### src/rtl/uart_lcd_pkg.sv
// Shared definitions for the UART-to-LCD writer: HD44780 command bytes, control
// characters, FSM state encoding and small width helpers.
package uart_lcd_pkg;

  // HD44780 commands (8-bit interface)
  localparam logic [7:0] WAKE_8B     = 8'h30;
  localparam logic [7:0] FUNC_SET_8B = 8'h38;
  localparam logic [7:0] DISP_OFF    = 8'h08;
  localparam logic [7:0] CLEAR       = 8'h01;
  localparam logic [7:0] ENTRY_INC   = 8'h06;
  localparam logic [7:0] DISP_ON     = 8'h0C;
  localparam logic [7:0] SET_DDRAM   = 8'h80;
  localparam logic [7:0] LINE2_BASE  = 8'h40;

  // Control characters interpreted from the byte stream
  localparam logic [7:0] CHAR_LF = 8'h0A;
  localparam logic [7:0] CHAR_FF = 8'h0C;
  localparam logic [7:0] CHAR_CR = 8'h0D;

  localparam int unsigned INIT_LEN = 8;

  typedef enum logic [2:0] {
    StPwrup, StIdle, StDecode, StSetup, StEHigh, StHold, StExec
  } lcd_state_e;

  function automatic int unsigned clog2(input int unsigned v);
    int unsigned r;
    r = 0;
    for (int i = 0; i < 32; i++) begin
      if ((64'd1 << i) < 64'(v)) r = i + 1;
    end
    return r;
  endfunction

  function automatic int unsigned max_u(input int unsigned a, input int unsigned b);
    return (a > b) ? a : b;
  endfunction

  // Power-up command list; the first three wake-ups force 8-bit mode from any state
  function automatic logic [7:0] init_cmd(input logic [2:0] idx);
    logic [7:0] c;
    case (idx)
      3'd0, 3'd1, 3'd2: c = WAKE_8B;
      3'd3:             c = FUNC_SET_8B;
      3'd4:             c = DISP_OFF;
      3'd5:             c = CLEAR;
      3'd6:             c = ENTRY_INC;
      default:          c = DISP_ON;
    endcase
    return c;
  endfunction

endpackage

### src/rtl/byte_fifo.sv
// Synchronous byte FIFO with show-ahead read data.
// Ports: clk/rst_n clock and async active-low reset; push/din write; pop read (dout is the
// head entry while not empty); full/empty status. Push while full is ignored, pop while
// empty is ignored, push and pop together both take effect.
module byte_fifo
  import uart_lcd_pkg::*;
#(
  parameter int unsigned DEPTH = 16
) (
  input  logic       clk,
  input  logic       rst_n,
  input  logic       push,
  input  logic [7:0] din,
  input  logic       pop,
  output logic [7:0] dout,
  output logic       full,
  output logic       empty
);

  localparam int unsigned AW = clog2(DEPTH);

  logic [7:0]  mem [DEPTH];
  logic [AW-1:0] wr_ptr_q, rd_ptr_q;
  logic [AW:0]   count_q;
  logic          do_push, do_pop;

  assign full    = (count_q == (AW + 1)'(DEPTH));
  assign empty   = (count_q == '0);
  assign do_push = push & ~full;
  assign do_pop  = pop & ~empty;
  assign dout    = mem[rd_ptr_q];

  always_ff @(posedge clk) begin
    if (do_push) mem[wr_ptr_q] <= din;
  end

  always_ff @(posedge clk or negedge rst_n) begin
    if (!rst_n) begin
      wr_ptr_q <= '0;
      rd_ptr_q <= '0;
      count_q  <= '0;
    end else begin
      if (do_push) wr_ptr_q <= wr_ptr_q + 1'b1;
      if (do_pop)  rd_ptr_q <= rd_ptr_q + 1'b1;
      if (do_push && !do_pop)      count_q <= count_q + 1'b1;
      else if (!do_push && do_pop) count_q <= count_q - 1'b1;
    end
  end

endmodule

### src/rtl/uart_lcd_writer.sv
// Prints bytes received from a UART on a 16x2 HD44780 LCD (8-bit, write-only).
// Ports: clk_50M/rst_n clock and async active-low reset; rx_data/rx_dr received byte and
// its (asynchronous) data-ready level; lcd_rs/lcd_rw/lcd_e/lcd_db LCD bus; busy high unless
// idle with nothing buffered; fifo_full buffer full; overflow sticky byte-dropped flag.
module uart_lcd_writer
  import uart_lcd_pkg::*;
#(
  parameter int unsigned FIFO_DEPTH    = 16,
  parameter int unsigned COLS          = 16,
  parameter int unsigned T_POWERUP_CYC = 750000,
  parameter int unsigned T_INIT1_CYC   = 205000,
  parameter int unsigned T_INIT2_CYC   = 5000,
  parameter int unsigned T_CMD_CYC     = 2000,
  parameter int unsigned T_CLR_CYC     = 82000,
  parameter int unsigned T_SETUP_CYC   = 2,
  parameter int unsigned T_EHIGH_CYC   = 25,
  parameter int unsigned T_HOLD_CYC    = 2
) (
  input  logic       clk_50M,
  input  logic       rst_n,
  input  logic [7:0] rx_data,
  input  logic       rx_dr,
  output logic       lcd_rs,
  output logic       lcd_rw,
  output logic       lcd_e,
  output logic [7:0] lcd_db,
  output logic       busy,
  output logic       fifo_full,
  output logic       overflow
);

  localparam int unsigned T_MAX = max_u(max_u(max_u(T_POWERUP_CYC, T_INIT1_CYC),
      max_u(T_INIT2_CYC, T_CMD_CYC)), max_u(max_u(T_CLR_CYC, T_SETUP_CYC),
      max_u(T_EHIGH_CYC, T_HOLD_CYC)));
  localparam int unsigned CNT_W = clog2(T_MAX + 1);
  localparam int unsigned COL_W = clog2(COLS);
  localparam logic [COL_W-1:0] COL_LAST = COL_W'(COLS - 1);

  function automatic logic [7:0] ddram_addr(input logic row, input logic [COL_W-1:0] col);
    logic [7:0] a;
    a = SET_DDRAM | 8'(col);
    if (row) a = a | LINE2_BASE;
    return a;
  endfunction

  lcd_state_e       state_q, state_d;
  logic [CNT_W-1:0] cnt_q, cnt_d, exec_q, exec_d;
  logic             init_q, init_d, addr_pend_q, addr_pend_d;
  logic [2:0]       init_idx_q, init_idx_d;
  logic             row_q, row_d;
  logic [COL_W-1:0] col_q, col_d;
  logic [7:0]       byte_q, byte_d, db_q, db_d;
  logic             rs_q, rs_d, e_q, e_d;
  logic             rx_meta_q, rx_sync_q, rx_prev_q, overflow_q;
  logic             push, pop, fifo_empty, cnt_zero;
  logic [7:0]       fifo_dout;
  logic             start_wr, wr_rs;
  logic [7:0]       wr_db;

  // rx_dr comes from the slow UART domain: synchronise, then take its rising edge
  assign push = rx_sync_q & ~rx_prev_q;

  byte_fifo #(.DEPTH(FIFO_DEPTH)) u_fifo (
    .clk   (clk_50M),
    .rst_n (rst_n),
    .push  (push),
    .din   (rx_data),
    .pop   (pop),
    .dout  (fifo_dout),
    .full  (fifo_full),
    .empty (fifo_empty)
  );

  assign cnt_zero = (cnt_q == '0);

  always_comb begin
    state_d     = state_q;
    cnt_d       = cnt_q;
    exec_d      = exec_q;
    init_d      = init_q;
    init_idx_d  = init_idx_q;
    addr_pend_d = addr_pend_q;
    row_d       = row_q;
    col_d       = col_q;
    byte_d      = byte_q;
    rs_d        = rs_q;
    db_d        = db_q;
    pop         = 1'b0;
    start_wr    = 1'b0;
    wr_rs       = 1'b0;
    wr_db       = 8'h00;

    unique case (state_q)
      StPwrup: begin
        if (cnt_zero) begin
          start_wr = 1'b1;
          wr_db    = init_cmd(3'd0);
        end else begin
          cnt_d = cnt_q - 1'b1;
        end
      end
      StIdle: begin
        if (!fifo_empty) begin
          pop     = 1'b1;
          byte_d  = fifo_dout;
          state_d = StDecode;
        end
      end
      StDecode: begin
        if (byte_q >= 8'h20 && byte_q <= 8'h7E) begin
          start_wr = 1'b1;
          wr_rs    = 1'b1;
          wr_db    = byte_q;
          // Wrap to the start of the other line; the address is set after this write
          if (col_q == COL_LAST) begin
            col_d       = '0;
            row_d       = ~row_q;
            addr_pend_d = 1'b1;
          end else begin
            col_d = col_q + 1'b1;
          end
        end else if (byte_q == CHAR_CR) begin
          col_d    = '0;
          start_wr = 1'b1;
          wr_db    = ddram_addr(row_q, '0);
        end else if (byte_q == CHAR_LF) begin
          row_d    = ~row_q;
          col_d    = '0;
          start_wr = 1'b1;
          wr_db    = ddram_addr(~row_q, '0);
        end else if (byte_q == CHAR_FF) begin
          row_d    = 1'b0;
          col_d    = '0;
          start_wr = 1'b1;
          wr_db    = CLEAR;
        end else begin
          state_d = StIdle;
        end
      end
      StSetup: begin
        if (cnt_zero) begin
          state_d = StEHigh;
          cnt_d   = CNT_W'(T_EHIGH_CYC - 1);
        end else begin
          cnt_d = cnt_q - 1'b1;
        end
      end
      StEHigh: begin
        if (cnt_zero) begin
          state_d = StHold;
          cnt_d   = CNT_W'(T_HOLD_CYC - 1);
        end else begin
          cnt_d = cnt_q - 1'b1;
        end
      end
      StHold: begin
        if (cnt_zero) begin
          state_d = StExec;
          cnt_d   = exec_q;
        end else begin
          cnt_d = cnt_q - 1'b1;
        end
      end
      StExec: begin
        if (!cnt_zero) begin
          cnt_d = cnt_q - 1'b1;
        end else if (init_q) begin
          if (init_idx_q == 3'(INIT_LEN - 1)) begin
            init_d  = 1'b0;
            state_d = StIdle;
          end else begin
            init_idx_d = init_idx_q + 3'd1;
            start_wr   = 1'b1;
            wr_db      = init_cmd(init_idx_q + 3'd1);
          end
        end else if (addr_pend_q) begin
          addr_pend_d = 1'b0;
          start_wr    = 1'b1;
          wr_db       = ddram_addr(row_q, col_q);
        end else begin
          state_d = StIdle;
        end
      end
      default: state_d = StPwrup;
    endcase

    if (start_wr) begin
      state_d = StSetup;
      cnt_d   = CNT_W'(T_SETUP_CYC - 1);
      rs_d    = wr_rs;
      db_d    = wr_db;
      if (init_d && init_idx_d == 3'd0)      exec_d = CNT_W'(T_INIT1_CYC - 1);
      else if (init_d && init_idx_d == 3'd1) exec_d = CNT_W'(T_INIT2_CYC - 1);
      else if (!wr_rs && wr_db == CLEAR)     exec_d = CNT_W'(T_CLR_CYC - 1);
      else                                   exec_d = CNT_W'(T_CMD_CYC - 1);
    end
  end

  // E is registered from the next state so the strobe is glitch-free
  assign e_d = (state_d == StEHigh);

  always_ff @(posedge clk_50M or negedge rst_n) begin
    if (!rst_n) begin
      state_q     <= StPwrup;
      cnt_q       <= CNT_W'(T_POWERUP_CYC - 1);
      exec_q      <= '0;
      init_q      <= 1'b1;
      init_idx_q  <= 3'd0;
      addr_pend_q <= 1'b0;
      row_q       <= 1'b0;
      col_q       <= '0;
      byte_q      <= 8'h00;
      rs_q        <= 1'b0;
      db_q        <= 8'h00;
      e_q         <= 1'b0;
      rx_meta_q   <= 1'b0;
      rx_sync_q   <= 1'b0;
      rx_prev_q   <= 1'b0;
      overflow_q  <= 1'b0;
    end else begin
      state_q     <= state_d;
      cnt_q       <= cnt_d;
      exec_q      <= exec_d;
      init_q      <= init_d;
      init_idx_q  <= init_idx_d;
      addr_pend_q <= addr_pend_d;
      row_q       <= row_d;
      col_q       <= col_d;
      byte_q      <= byte_d;
      rs_q        <= rs_d;
      db_q        <= db_d;
      e_q         <= e_d;
      rx_meta_q   <= rx_dr;
      rx_sync_q   <= rx_meta_q;
      rx_prev_q   <= rx_sync_q;
      if (push && fifo_full) overflow_q <= 1'b1;
    end
  end

  assign lcd_rs   = rs_q;
  assign lcd_rw   = 1'b0;
  assign lcd_e    = e_q;
  assign lcd_db   = db_q;
  assign overflow = overflow_q;
  assign busy     = !((state_q == StIdle) && fifo_empty);

endmodule
### config.mk
export PLATFORM = asap7
export DESIGN_NAME = uart_lcd_writer
export DESIGN_NICKNAME = d
export VERILOG_FILES = /design/src/rtl/uart_lcd_pkg.sv /design/src/rtl/byte_fifo.sv /design/src/rtl/uart_lcd_writer.sv
export SDC_FILE = /design/constraint.sdc
export NUM_CORES = 1
export LEC_CHECK = 0
export BUFFER_PORTS_ARGS = -buffer_cell BUFx3_ASAP7_75t_R
export CAP_MARGIN = 15
export CELL_PAD_IN_SITES_DETAIL_PLACEMENT = 1
export CELL_PAD_IN_SITES_GLOBAL_PLACEMENT = 2
export CORE_MARGIN = 3
export CORE_UTILIZATION = 39
export CORNER = BC
export DETAILED_ROUTE_END_ITERATION = 6
export GPL_TIMING_DRIVEN = 0
export PLACE_DENSITY = 0.8
export SYNTH_ARGS = -nofsm -noshare
export SYNTH_HDL_FRONTEND = slang
export SYNTH_SLANG_ARGS = --single-unit
### constraint.sdc
# times in ps, capacitances in fF
create_clock -name clk_50M -period 260 [get_ports clk_50M]
set_input_delay 13 -clock clk_50M [delete_from_list [all_inputs] [get_ports clk_50M]]
set_output_delay 13 -clock clk_50M [all_outputs]
set_load 3 [all_outputs]
==> summary.txt, run 1 <==
Outcome
  • Status: completed

Logic synthesis
  • Post-Syn Area: 152.7 um2
  • Area contributors post-synth: DFFHQNx1 (24%), DFFASRHQNx1 (19%), AO21x1 (9.5%)
  • Post-synthesis adder-cell area fraction: 0.2673%
  • Area fraction of the dominant cell type after synthesis: 24.44%
  • Synth cell count leaders: AO21x1 (165), NOR2x1 (135), DFFHQNx1 (128)
  • Synth Instances: 1155
  • Most instantiated library cell after synthesis: AO21x1
  • Simple-gate share of the synthesized area: 22.84%
  • Synth async-reset ratio: 37.86%
  • Synthesized flop and latch total: 206
  • Main flop type after synthesis: DFFHQNx1
  • Synth unique cells: 47
  • Dominant cell type by area after synthesis: DFFHQNx1
  • Register area share after synthesis: 43.80%
  • Synth Area per Inst: 0.1322 um2
  • Largest family of logic cells by synthesized area: compound AO/OA/AOI/OAI gates
  • Xor and xnor area share after synthesis: 1.814%
  • Compound-gate portion of the synthesized area: 23.86%
  • Synthesis Warnings: 1

Timing
  • Final Hold Slack: 5.812 ps
  • Fin crit period: 258.9 ps
  • Final hold violation count: 0
  • RSZ-0062 raised after global routing: true
  • Slew @ Worst Pin: 150.7 ps
  • Fmax: 3862 MHz
  • Worst Skew: 7.214 ps
  • Final Cycle Share: 99.59%
  • Total negative slack: 0 ps
  • Final setup fails: 0
  • Worst rel slew slack: 52.92%
  • Max-slew violations: 0

Detailed routing
  • Vias: 11030
  • 1st-pass router iterations: 4
  • Initial drt markers: 283
  • DRC violations left: 0
  • Wire length per cell: 2.437 um
  • Avg Vias per Cell: 7.239
  • Final ANT Viol Nets: 0
  • WL final: 3712 um

Placed design
  • # port buffers: 23
  • Placed inst area: 162.9 um2
  • DPL Wire Length: 2631 um
  • Placer Congestion: 0.5689

Setup path
  • CP max stage delay: 51 ps
  • CP Buf/Inv Count: 3
  • R2R cell count: 10
  • Critical Path Fanout Max: 4
  • Startpoint type of the worst setup path: register
  • CP Data Arrival Time: 322 ps
  • Critical Path Sink Type: register
  • Crit Reg-Reg Endpoint: u_fifo.count_q[4]
  • Critical path class: reg2reg
  • Req. time, crit path: 323 ps
  • CP cell instances: AND5x2, OR4x1, NAND2x2, INVx2, FAx1, BUFx3, INVx2, AND3x1, AO32x1, XNOR2x2
  • Most used cell, CP: INVx2
  • Reg2reg setup slack: 1 ps
  • Crit-path slowest cell: DFFASRHQNx1
  • RR Startpoint: u_fifo.count_q[2]
  • Worst path top cell family by delay: simple AND/OR/NAND/NOR gates

Cells and area
  • Multi-input gate area: 74.87 um2
  • Ant diodes: 0
  • Fillers: 2485
  • Nets@finish: 1373
  • Layout cell share with drive strength beyond 1: 31.91%
  • Fin util: 45.96%
  • Design area: 176.6 um2
  • Register Area: 66.89 um2
  • Area added between synthesis and finish: 15.63%

Worst hold path
  • Worst hold stages: 7
  • Hold Path End: rx_meta_q
  • Worst Hold Class: in2reg
  • Worst min-delay path startpoint: rx_dr

Run
  • Number of max-cap violations: 0

Die
  • Core Box Area: 384.2 um2
  • Die Area: 665.0 um2
  • Row count: 72
  • Starting density of the core: 39.75%
  • Die width: 25.79 um
  • Die height: 25.79 um
  • Io pins: 25

Global routing
  • Maximum number of pins on one net before global-route repair: 40
  • Total global routing overflow: 0
  • Vias in the first global route: 10260
  • First-pass GRT wire length: 5654 um
  • GRT Total Usage: 6.508%

CTS
  • H-tree depth: 1
  • Clock Root Buffer: BUFx4
  • Max clock buf depth: 3
  • TritonCTS clock tree: built
  • Clock transition at path regs: 12 ps
  • Clk sink count: 206
  • CTS Buf Count: 26
  • Clock Latency Late Sink: 78 ps

Power
  • Pwr/cell area: 25280 nW/um2
  • P_leak: 110.2 nW
  • Power Total: 0.004464 W
  • Peak VDD IR: 6.790 mV
how the worst max path moves through the flow:
| stage | start | end | slack [ps] | cells past startpoint |
|---|---|---|---|---|
| floorplan | u_fifo.count_q[3] | u_fifo.count_q[2] | 2 | 8 |
| global placement | u_fifo.count_q[3] | u_fifo.count_q[2] | -21 | 8 |
| detailed placement | u_fifo.count_q[3] | u_fifo.count_q[2] | -21 | 8 |
| CTS | u_fifo.count_q[3] | u_fifo.count_q[4] | -2 | 10 |
| global route | u_fifo.count_q[2] | u_fifo.count_q[4] | -6 | 10 |
| finish | u_fifo.count_q[2] | u_fifo.count_q[4] | 1 | 10 |
power breakdown:
part	switching, W	internal, W
Combinational	0.000519	0.000778
Sequential	0.000286	0.00174
Clock	0.000456	0.000689
Total	0.00126	0.00320
cell usage in the layout, fill, tap and decap left out, types with 28 or more instances in the layout:
master | netlist | final
AND2x2 | 44 | 43
AND3x1 | 34 | 34
AO21x1 | 165 | 165
BUFx2 | 69 | 123
BUFx3 | 12 | 62
DFFASRHQNx1 | 78 | 78
DFFHQNx1 | 128 | 128
INVx1 | 110 | 108
NAND2x1 | 85 | 83
NOR2x1 | 135 | 135
OA211x2 | 78 | 78
OA21x2 | 39 | 39
OAI21x1 | 28 | 28
OR3x1 | 32 | 32
TIEHIx1 | 1 | 78
timing repair:
action | 4_1_cts | 5_1_grt
setup buffers | 17 | 11
resized for setup | 2 | 6
hold endpoints to repair | 207 | 2
setup endpoints to repair | 13 | 34
pin swaps | 6 | 7
hold buffers | 50 | 1
layer usage:
layer | up-vias | GRT usage [%] | wire (um)
M3 | 384 | 14.62 | 1976
M7 | - | 0 | 0
M1 | 4246 | - | -
M4 | 59 | 1.114 | 193
M6 | 0 | 0 | 0
M5 | 0 | 1.001 | 77
M2 | 6336 | 14.36 | 1464
cells by family after synthesis:
family	Yosys count
AO/OA/AOI/OAI	352
adder cells (fa/ha/maj)	2
flip-flops	206
buffers and inverters	194
AND/OR/NAND/NOR	382
other	2
XOR/XNOR	17
flip-flops by register name, indices dropped and copies added, names as in the netlist, 3 cells and up:
| name | cells |
|---|---|
| col_q | 4 |
| byte_q | 8 |
| state_q | 3 |
| lcd_db | 8 |
| init_idx_q | 3 |
| cnt_q | 20 |
| u_fifo.wr_ptr_q | 4 |
| u_fifo.count_q | 5 |
| u_fifo.rd_ptr_q | 4 |
| u_fifo.mem | 128 |
| exec_q | 10 |
stage by stage:
stage / setup WS, ps / std cells
6_report: 1.074 / 1523
5_1_grt: -5.570 / 1523
4_1_cts: -2.069 / 1514
3_5_place_dp: -20.56 / 1400
3_3_place_gp: -21.08 / 1399
2_1_floorplan: 1.622 / 1232
worst min-delay path: stages:
cell	delay, ps
BUFx2	10
BUFx2	12
BUFx2	12
BUFx3	11
BUFx2	12
BUFx2	12
BUFx2	12
cell type report:
cell class                 count  share of cell area, %
tap                          144                  2.378
sequential                   206                  37.88
buffer                        80                  3.534
clock inverter                 1                 0.1982
tie                           79                  1.957
clock buffer                  46                  4.004
multi-input combinational    753                  42.40
timing repair buffer         103                  4.879
inverter                     111                  2.774
Power figures use the tool's default switching activity.
==> run 2, diff against run 1 <==
--- a/config.mk
+++ b/config.mk
@@ -12,3 +12,3 @@
 export CORE_MARGIN = 3
-export CORE_UTILIZATION = 39
+export CORE_UTILIZATION = 35
 export CORNER = BC
@@ -16,3 +16,3 @@
 export GPL_TIMING_DRIVEN = 0
-export PLACE_DENSITY = 0.8
+export PLACE_DENSITY = 0.73
 export SYNTH_ARGS = -nofsm -noshare
==> constraint.sdc (replaced) <==
# times in ps, capacitances in fF
create_clock -name clk_50M -period 260 [get_ports clk_50M]
set_input_delay 52 -clock clk_50M [delete_from_list [all_inputs] [get_ports clk_50M]]
set_output_delay 52 -clock clk_50M [all_outputs]
set_load 3 [all_outputs]
==> run 2 against run 1 <==
  * Cell count fell by 1.5%
  * Total power fell by 3.4%
  * Non-clock buffer count fell by 31
  * Cell area fell by 1.6%
  * Highest routed layer unchanged
  * Wire length rose by 3.2%
  * Global-route usage fell by 0.36 points
  * Setup slack improved by 3.0 ps
==> summary.txt, run 2 (same netlist as run 1, synthesis figures left out) <==
Cells and area
  • Commonest cells after routing, fill and taps aside: AO21x1 (165), NOR2x1 (135), DFFHQNx1 (128), INVx1 (108), BUFx2 (97)
  • Ant diodes: 0
  • Commonest non-fill, non-tap cell in the layout: AO21x1
  • Fillers: 2626
  • Layout cell share with drive strength beyond 1: 30.56%
  • Fin util: 40.64%
  • Max FFs per register: 128
  • Most flops, register: u_fifo.mem
  • Area added between synthesis and finish: 13.81%
  • Design area: 173.8 um2
  • Nets@finish: 1342
  • Largest registers: u_fifo.mem (128), cnt_q (20), exec_q (10)

Power
  • Combinational share of power: 29.2%
  • P_leak: 108.6 nW
  • Pwr/cell area: 24820 nW/um2
  • Sequential power share: 46.7%
  • Net switching power: 0.001245 W
  • Clk pwr share: 24.1%
  • Peak VDD IR: 5.880 mV
  • Pint: 0.003069 W
  • Switching Fraction: 28.86%

CTS
  • Clock Latency Late Sink: 78 ps
  • H-tree depth: 1
  • TritonCTS clock tree: built
  • Clock transition at path regs: 12 ps
  • Clock Root Buffer: BUFx4
  • Max clock buf depth: 3
  • CTS Buf Count: 26
  • Clk sink count: 206

Setup path
  • Crit-path slowest cell: DFFASRHQNx1
  • Startpoint type of the worst setup path: register
  • Worst path top cell family by delay: simple AND/OR/NAND/NOR gates
  • CP Buf/Inv Count: 1
  • Critical Path Sink Type: register
  • Req. time, crit path: 321 ps
  • R2R cell count: 8
  • Most used cell, CP: AND4x2
  • Reg2reg setup slack: 4 ps
  • CP max stage delay: 48 ps
  • CP Data Arrival Time: 316 ps
  • Critical Path Fanout Max: 10
  • CP cell instances: AND4x2, AND3x4, AND4x2, OAI21x1, BUFx3, OA211x2, XOR2x1, NOR2x2
  • RR Startpoint: cnt_q[2]
  • Crit Reg-Reg Endpoint: cnt_q[18]
  • Critical path class: reg2reg

Die
  • Die Area: 723.0 um2
  • Die width: 26.89 um
  • Core Box Area: 427.7 um2
  • Row count: 76
  • Die height: 26.89 um
  • Io pins: 25
  • Starting density of the core: 35.71%

Placed design
  • Placer Congestion: 0.5822
  • # port buffers: 23
  • Placed inst area: 163.2 um2
  • DPL Wire Length: 2713 um

Timing
  • Final setup fails: 0
  • Fmax: 3908 MHz
  • Max-slew violations: 0
  • Final hold violation count: 0
  • Worst Skew: 7.334 ps
  • RSZ-0062 raised after global routing: true
  • Final Cycle Share: 98.42%
  • Worst rel slew slack: 68.83%
  • Slew @ Worst Pin: 99.74 ps
  • Fin crit period: 255.9 ps

Worst hold path
  • Worst hold stages: 3
  • Worst Hold Class: in2reg
  • Worst min-delay path startpoint: rx_data[1]
  • Hold Path End: u_fifo.mem[13][1]

Global routing
  • M4 usage in global routing: 1.074%
  • GR M2 Demand/Resource: 13.73%
  • Maximum number of pins on one net before global-route repair: 48
  • GR Util M3: 13.50%
  • First-pass GRT wire length: 5753 um
  • Busiest grt layer: M2
  • Vias in the first global route: 10070
  • Total global routing overflow: 0
  • GRT Total Usage: 6.150%

Outcome
  • Status: completed

Detailed routing
  • Wire length per cell: 2.553 um
  • 1st-pass router iterations: 4
  • Vias: 10810
  • Avg Vias per Cell: 7.209
  • WL final: 3830 um
  • Final ANT Viol Nets: 0
  • Initial drt markers: 286
  • DRC violations left: 0

Run
  • Number of max-cap violations: 0
## run 2: cell types whose count changed in the layout (fill, tap and decap cells not counted), sizes merged
cell / change
BUF: -31
## run 2: worst register-to-register path: stages, from the launching register on
cell and delay, ps:
DFFASRHQNx1 48, AND4x2 35, AND3x4 27, AND4x2 36
OAI21x1 10, BUFx3 22, OA211x2 31, XOR2x1 23
NOR2x2 8
## run 2: cell type report
type	instances	area (um2)	area share, %
clock inverters	1	0.3499	0.2013
tie cells	79	3.455	1.988
multi-input cells	753	74.91	43.10
clock buffers	46	6.240	3.590
flip-flops and latches	206	66.89	38.48
inverters	111	4.913	2.827
repair buffers	69	6.109	3.515
well taps	152	4.432	2.550
plain buffers	83	6.517	3.749
## run 2: what timing repair did
action,4_1_cts,5_1_grt
setup buffers,16,14
hold buffers,15,0
setup endpoints to repair,23,13
endpoints found under the hold margin,77,0
pin swaps,7,7
gates resized for setup,7,5
## run 2: worst max path at each step
stage,start,cells past startpoint,endpoint,slack [ps]
detailed placement,u_fifo.count_q[3],8,u_fifo.count_q[2],-22
global placement,u_fifo.count_q[3],8,u_fifo.count_q[2],-20
floorplan,u_fifo.count_q[3],8,u_fifo.count_q[2],2
global route,u_fifo.count_q[1],4,busy,-7
finish,cnt_q[2],8,cnt_q[18],4
CTS,u_fifo.count_q[1],4,busy,-0.7
## run 2: power by group through the flow
stage               combinational (W)  clock [W]  sequential (W)
finish                        0.00126    0.00104         0.00202
global route                  0.00133    0.00110         0.00204
CTS                           0.00126    0.00106         0.00202
detailed placement            0.00121          0         0.00206
global placement              0.00120          0         0.00206
floorplan                     0.00109          0         0.00203
## run 2: metal layers
layer  share of wire [%]  wire [um]  vias up
M7                     0          0        -
M6                     0          0        0
M5                   2.6         99        0
M4                   4.2        162       66
M3                    52       1992      322
M2                    41       1576     6239
M1                     -          -     4187
## run 2: metrics by stage
step                instances  setup WS (ps)  hold WS (ps)  TNS, ps  total power [W]
global placement         1407         -20.42         31.67   -74.16         0.003261
floorplan                1232          1.622         26.21        0         0.003128
global route             1500         -6.511       0.05294   -10.87         0.004464
detailed placement       1408         -22.41         31.59   -90.12         0.003271
finish                   1500          4.119         5.818        0         0.004313
CTS                      1486        -0.6573        0.8526  -0.6573         0.004332
